## src/rtl/ripple_count_capture.sv

```systemverilog
// Captures an asynchronous ripple-counter bus, filters settling glitches and accumulates the increments.
// Build option ACC_SATURATE_EN: saturate the accumulator with a sticky overflow flag (default: wrap + pulse).
module ripple_count_capture #(
    parameter int CNT_W       = 3,
    parameter int ACC_W       = 16,
    parameter int SYNC_STAGES = 2
) (
    input  logic             clk,
    input  logic             clr,
    input  logic             enable,
    input  logic [CNT_W-1:0] rip_q,
    input  logic             acc_clear,
    input  logic [ACC_W-1:0] thresh,
    output logic [ACC_W-1:0] acc,
    output logic [CNT_W-1:0] delta,
    output logic             out_valid,
    input  logic             out_ready,
    output logic [ACC_W-1:0] snap,
    output logic             overflow
);

    typedef enum logic [1:0] {IDLE, ARM, RUN, HOLD} state_t;

    state_t                              state;
    logic [SYNC_STAGES-1:0][CNT_W-1:0]   sync;
    logic [CNT_W-1:0]                    stable;
    logic [CNT_W-1:0]                    last;

    logic [CNT_W-1:0] s;
    logic             qual;
    logic             newv;
    logic [CNT_W-1:0] d;
    logic [ACC_W:0]   sum;
    logic             wrap;
    logic [ACC_W-1:0] acc_next;
    logic             hit;

    // A sample is trusted only once it has held for two consecutive clocks.
    always_comb begin
        s    = sync[SYNC_STAGES-1];
        qual = (s == stable);
        newv = qual && (s != last);
        d    = s - last;
        sum  = {1'b0, acc} + {{(ACC_W+1-CNT_W){1'b0}}, d};
        wrap = sum[ACC_W];
`ifdef ACC_SATURATE_EN
        acc_next = wrap ? '1 : sum[ACC_W-1:0];
`else
        acc_next = sum[ACC_W-1:0];
`endif
        hit = (thresh != '0) && (acc_next >= thresh);
    end

    always_ff @(posedge clk or negedge clr) begin
        if (!clr) begin
            state     <= IDLE;
            sync      <= '0;
            stable    <= '0;
            last      <= '0;
            acc       <= '0;
            delta     <= '0;
            snap      <= '0;
            out_valid <= 1'b0;
            overflow  <= 1'b0;
        end else begin
            sync   <= {sync[SYNC_STAGES-2:0], rip_q};
            stable <= s;
            delta  <= '0;
`ifndef ACC_SATURATE_EN
            overflow <= 1'b0;
`endif
            case (state)
                IDLE: begin
                    if (acc_clear) begin
                        acc      <= '0;
                        overflow <= 1'b0;
                    end
                    if (enable) state <= ARM;
                end
                ARM: begin
                    if (acc_clear) begin
                        acc      <= '0;
                        overflow <= 1'b0;
                    end
                    if (!enable) state <= IDLE;
                    else if (qual) begin
                        last  <= s;
                        state <= RUN;
                    end
                end
                RUN: begin
                    if (!enable) state <= IDLE;
                    else if (acc_clear) begin
                        // An increment landing with the clear is dropped, but the baseline still moves.
                        acc      <= '0;
                        overflow <= 1'b0;
                        if (qual) last <= s;
                    end else if (newv) begin
                        delta <= d;
                        last  <= s;
`ifdef ACC_SATURATE_EN
                        if (wrap) overflow <= 1'b1;
`else
                        overflow <= wrap;
`endif
                        if (hit) begin
                            snap      <= acc_next;
                            acc       <= '0;
                            out_valid <= 1'b1;
                            state     <= HOLD;
                        end else begin
                            acc <= acc_next;
                        end
                    end
                end
                HOLD: begin
                    if (newv) begin
                        delta <= d;
                        last  <= s;
                        acc   <= acc_next;
`ifdef ACC_SATURATE_EN
                        if (wrap) overflow <= 1'b1;
`else
                        overflow <= wrap;
`endif
                    end
                    if (out_ready) begin
                        out_valid <= 1'b0;
                        state     <= enable ? RUN : IDLE;
                    end
                end
                default: state <= IDLE;
            endcase
        end
    end

endmodule

```

## config.mk

```make
export PLATFORM = asap7
export DESIGN_NAME = ripple_count_capture
export DESIGN_NICKNAME = d
export VERILOG_FILES = /design/src/rtl/ripple_count_capture.sv
export SDC_FILE = /design/constraint.sdc
export NUM_CORES = 1
export LEC_CHECK = 0
export CORE_AREA = 1 1 9.7 9.9
export CORNER = WC
export CTS_BUF_LIST = BUFx16f_ASAP7_75t_R
export DETAILED_ROUTE_END_ITERATION = 10
export DIE_AREA = 0 0 10.7 10.9
export DONT_BUFFER_PORTS = 1
export PLACE_DENSITY = 0.9
export SLEW_MARGIN = 10
export SYNTH_ARGS = -nofsm -noshare
export SYNTH_HDL_FRONTEND = slang
export SYNTH_SLANG_ARGS = --single-unit
```

## constraint.sdc

```tcl
# times in ps, capacitances in fF
create_clock -name clk -period 2600 [get_ports clk]
set_clock_uncertainty 5 [all_clocks]
set_input_delay 520 -clock clk [delete_from_list [all_inputs] [get_ports clk]]
set_output_delay 520 -clock clk [all_outputs]
set_load 10 [all_outputs]
```

======== Yosys cells after proc, flatten, opt, wreduce, memory -nomap -nowiden ========
Index checks and enable logic that the tools add are counted.
word-level totals
  word-level logic and storage cells ...... 82
  output and inout bits ................... 37
  bits in registers ....................... 51
  input port bits ......................... 24
operators by class
  $lt $le $gt $ge ......................... 1
  reductions and logical operators ........ 12
  $add $sub $neg .......................... 2
  multiplexer cells ....................... 37
  eq/ne operators ......................... 19
  bitwise operators ....................... 1
operators by type and width
  cell                  number
  $mux W16              6
  $pmux W16 S3          1
  $mux W3               8
  $mux W2               9
  $add A16 B3 Y17       1
  $ge A16 B16 Y1        1
  $ne A2 B2 Y1 const B  8
  $reduce_bool A16 Y1   1
  $ne A3 B3 Y1 const B  5
  $reduce_and A6 Y1     2
  $pmux W3 S3           1
  $mux W1               8
  $pmux W2 S4           1
  $pmux W3 S2           1
  $reduce_and A5 Y1     1
  $eq A2 B2 Y1 const B  2
  $reduce_and A4 Y1     1
  $eq A3 B3 Y1          1
  $ne A3 B3 Y1          1
  $pmux W1 S3           1
  $reduce_and A3 Y1     1
  $reduce_bool A3 Y1    1
  $sub A3 B3 Y3         1
  $eq A2 B1 Y1 const B  1
  other kinds (7)       8

======== Logic depth before layout (Yosys ltp) ========
  word-level depth ........................ 9
  gate-level depth with buffers ........... 18
  depth with buffers taken out ............ 15

======== Worst setup path before layout ========
Ideal clock, no wire load.
  path type ............................... reg-to-reg
  from .................................... reg sync (netlist bit s[0])
  to ...................................... reg snap[11]
  buffers on the path ..................... 3
  required time ........................... 2560.9 ps
  stages on the path, launching flop included .. 19
  library setup time ...................... 34.1 ps
  arrival time ............................ 951.6 ps
  period minus slack after synthesis ...... 990.6 ps
  path slack .............................. 1609.4 ps
  cell sequence ........................... DFFASRHQNx1 -> INVx1 -> OR2x2 -> FAx1 -> FAx1 -> FAx1 -> BUFx6f -> OR4x1 -> BUFx6f -> OR4x1 -> XNOR2x2 -> XOR2x2 -> AND4x1 -> NAND2x1 -> AO21x1 -> AO21x2 -> BUFx3 -> NAND2x1 -> OA21x2
on the way
  word-level cells in the longest chain between the ends .. 5
  elaborated cells on any way between the ends .. 8
  those cells by class .................... add/sub: 2; order compare: 1; eq/ne: 2; reduce/logical: 3
RTL lines
  what                         RTL line  source
  from (decl)                  25        logic [SYNC_STAGES-1:0][CNT_W-1:0] sync;
  from (signal assigned)       66        sync <= {sync[SYNC_STAGES-2:0], rip_q};
  $sub A3 B3 Y3                43        d = s - last;
  $add A16 B3 Y17              44        sum = {1'b0, acc} + {{(ACC_W+1-CNT_W){1'b0}}, d};
  $ge A16 B16 Y1               51        hit = (thresh != '0) && (acc_next >= thresh);
  $logic_and A1 B1 Y1          51
  $reduce_and A5 Y1 (no line)  n/a
  to (signal assigned)         107       snap <= acc_next;
  to (decl)                    18        output logic [ACC_W-1:0] snap,
Parallel ways exist; a longest one is shown, timed or not.
A chain may end at the register's enable or synchronous reset.

======== Final worst setup path ========
  from .................................... reg sync (netlist bit s[0])
  to ...................................... reg snap[9]
Same word-level chain as after synthesis.

==> flow_summary_export.csv <==
group,metric,value,unit
setup_path,crit_end,"snap[9]",
yosys,synthFlopType,"DFFASRHQNx1",
timing,rsz0062_at_grt,"no",
timing,setup_viol,0,
setup_path,crit_type,"flip-flop to flip-flop",
place,placed_area,49.6,µm²
power,irDropWorstVdd,0.460,mV
run,cap_violations,0,
drt,drcViolationCount,0,
floorplanning,rows,32,
clock_tree,cts_tree,"done",
drt,finalWirelength,876,µm
drt,wl_m4,137,µm
finish,fin_area,51.4,µm²
finish,final_common_cell,"INVx1",
clock_tree,hold_buffers,0,
setup_path,worst_setup_path_start_kind,"flip-flop",
timing,slew_headroom,24.0,%
finish,antenna_cells,0,
finish,final_cell_mix,"INVx1 (64), DFFASRHQNx1 (51), TIEHIx1 (51), AO21x1 (19), NAND2x1 (18)",
floorplanning,ios,61,
drt,wl_m2,276,µm
drt,drt-initial-drc-count,120,
yosys,yosysWarnings,1,
setup_path,r2r_slack,1480,ps
floorplanning,start_util,64.0,%
yosys,netlist_area,47.7,µm²
drt,wl_per_cell,1.95,µm
clock_tree,cts_buffers,5,
timing,worst_slew_pin_slew,243,ps
timing,max_freq,893,MHz
drt,drt-pass1-iter-count,4,
finish,drive_gt1_share,22.1,%
finish,fin_nets,411,
setup_path,rr_endpoint,"snap[9]",
global_routing,grt_pass1_wl,1390,µm
clock_tree,path_clk_slew,19,ps
yosys,synthCells,352,
setup_path,r2r_cells,15,
clock_tree,cts_setup_buffers,0,
floorplanning,core_area,74.6,µm²
setup_path,cp_max_fo,31,
floorplanning,die_w,10.7,µm
yosys,synth-seq-area-share,40.5,%
timing,hold_slack,62.8,ps
timing,fin_crit,1120,ps
drt,detail_route.vias_per_cell,7.22,
place,portBuffers,0,
setup_path,end_kind,"flip-flop",
timing,final_hold_viol_count,0,
yosys,synth-seq-cells,51,
min_path,hold_path_class,"flip-flop to flip-flop",
yosys,syn_area_per_cell,0.136,µm²
global_routing,grt_util_all_layers,9.18,%
timing,finalSetupTns,0,ps
floorplanning,dieHeight,10.9,µm
global_routing,grt_max_degree,52,
drt,wl_m3,412,µm
place,gp_congestion,0.578,
timing,slew_violations,0,
finish,fin_util,68.9,%
drt,num_vias,3243,
yosys,ys_types,42,
clock_tree,post_cts_resized,0,
setup_path,r2r_start,"s[0]",
power,leakage,503,nW
clock_tree,cts_buffer_depth,2,
timing,min_period_over_period,43.1,%
global_routing,grt_overflow_total,0,
clock_tree,clkSinkCount,51,
clock_tree,clk_latency,58,ps
outcome,run_status,"finished, final reports clean",
yosys,synthArstFlopShare,100,%
place,hpwl,678,µm
floorplanning,die_area,117,µm²
setup_path,startpoint,"s[0]",
setup_path,critPathRequiredTime,2619,ps
drt,drtAntennaViolNets,0,
clock_tree,cts-htree-levels,2,
global_routing,grt_pass1_vias,2902,
power,powerDensity,876,nW/µm²
finish,syn2layout_area_growth,7.70,%
setup_path,arrival,1139,ps
clock_tree,cts_root_buf,"BUFx16f",
-- per-layer routing --
metal	part of all wire [%]	GRT usage, %
M3	47	17.9
M5	5.6	3.26
M4	16	3.72
M7	0	0
M6	0	0
M2	32	20.3
-- per-stage QoR --
stage	std cells	setup WS [ps]	total power, W
global placement	441	1518	0.0000272
detailed placement	441	1488	0.0000274
floorplan	402	1609	0.0000266
global route	449	1442	0.0000463
CTS	449	1481	0.0000451
finish	449	1480	0.0000450
-- synth_stat cells (7+ instances only) --
library cell  instances  area share (%)
OA21x2               16             3.4
OR2x2                12             2.2
XNOR2x2              16             5.4
OAI21x1               9             2.2
AO21x2                7             1.5
AND2x2                9             1.6
DFFASRHQNx1          51              40
OR4x1                 9             1.9
BUFx2                16             2.4
NOR2x1               17             3.1
OR3x1                11             2.0
INVx1                64             5.9
AO32x1               10             2.4
AND3x1               10             1.8
AO21x1               19             3.5
NAND2x1              18             3.3
-- flip-flops by register name, summed over array words and instances (netlist names) --
signal,cells
acc,16
delta,3
last,3
out_valid,1
overflow,1
s,3
snap,16
stable,3
state,2
sync,3
-- critical path: stages (launching register included) --
cell and delay (ps):
DFFASRHQNx1 106, INVx1 35, OR2x2 39, FAx1 119, FAx1 72, FAx1 108
OR4x1 111, OR4x1 86, XNOR2x2 58, XOR2x2 54, AND4x1 52, NAND2x1 18
AO21x1 38, AO21x2 102, NAND2x1 39, OA21x2 38
-- worst min path at each step --
stage / start / end / slack [ps] / cells after the start
after floorplan: sync[0] / s[0] / 62 / 1
after global placement: sync[1] / s[1] / 62 / 1
after detailed placement: sync[2] / s[2] / 64 / 1
after CTS: sync[2] / s[2] / 64 / 1
after global routing: sync[1] / s[1] / 67 / 1
final: sync[2] / s[2] / 63 / 1
-- area by class of cell --
| cell class | instances | area [µm²] |
|---|---|---|
| Inverter | 64 | 2.80 |
| Sequential cell | 51 | 19.3 |
| Fill cell | 383 | 23.2 |
| Tie cell | 51 | 2.23 |
| Clock inverter | 3 | 0.233 |
| Clock buffer | 5 | 1.60 |
| Tap cell | 64 | 1.87 |
| Multi-Input combinational cell | 211 | 23.4 |
-- report_power, final --
part	switching [W]	internal, W	total (W)	leakage [nW]
Combinational	0.00000666	0.00000521	0.0000122	353
Sequential	0.00000111	0.0000138	0.0000151	112
Clock	0.00000696	0.0000108	0.0000178	38.9
-- cell families (layout without fill, tap and decap cells) --
| group | count (synthesis) | count (layout) | share of synthesized area [%] |
|---|---|---|---|
| AOI/OAI and AO/OA | 84 | 84 | 20.1 |
| xor gates and xnor gates | 22 | 22 | 7.45 |
| adders and majority gates | 4 | 4 | 1.56 |
| buffers and inverters | 89 | 72 | 10.5 |
| DFF | 51 | 51 | 40.5 |
| other | 1 | 51 | 0.0916 |
| and+or+nand+nor | 101 | 101 | 19.8 |
Power figures use the tool's default switching activity.
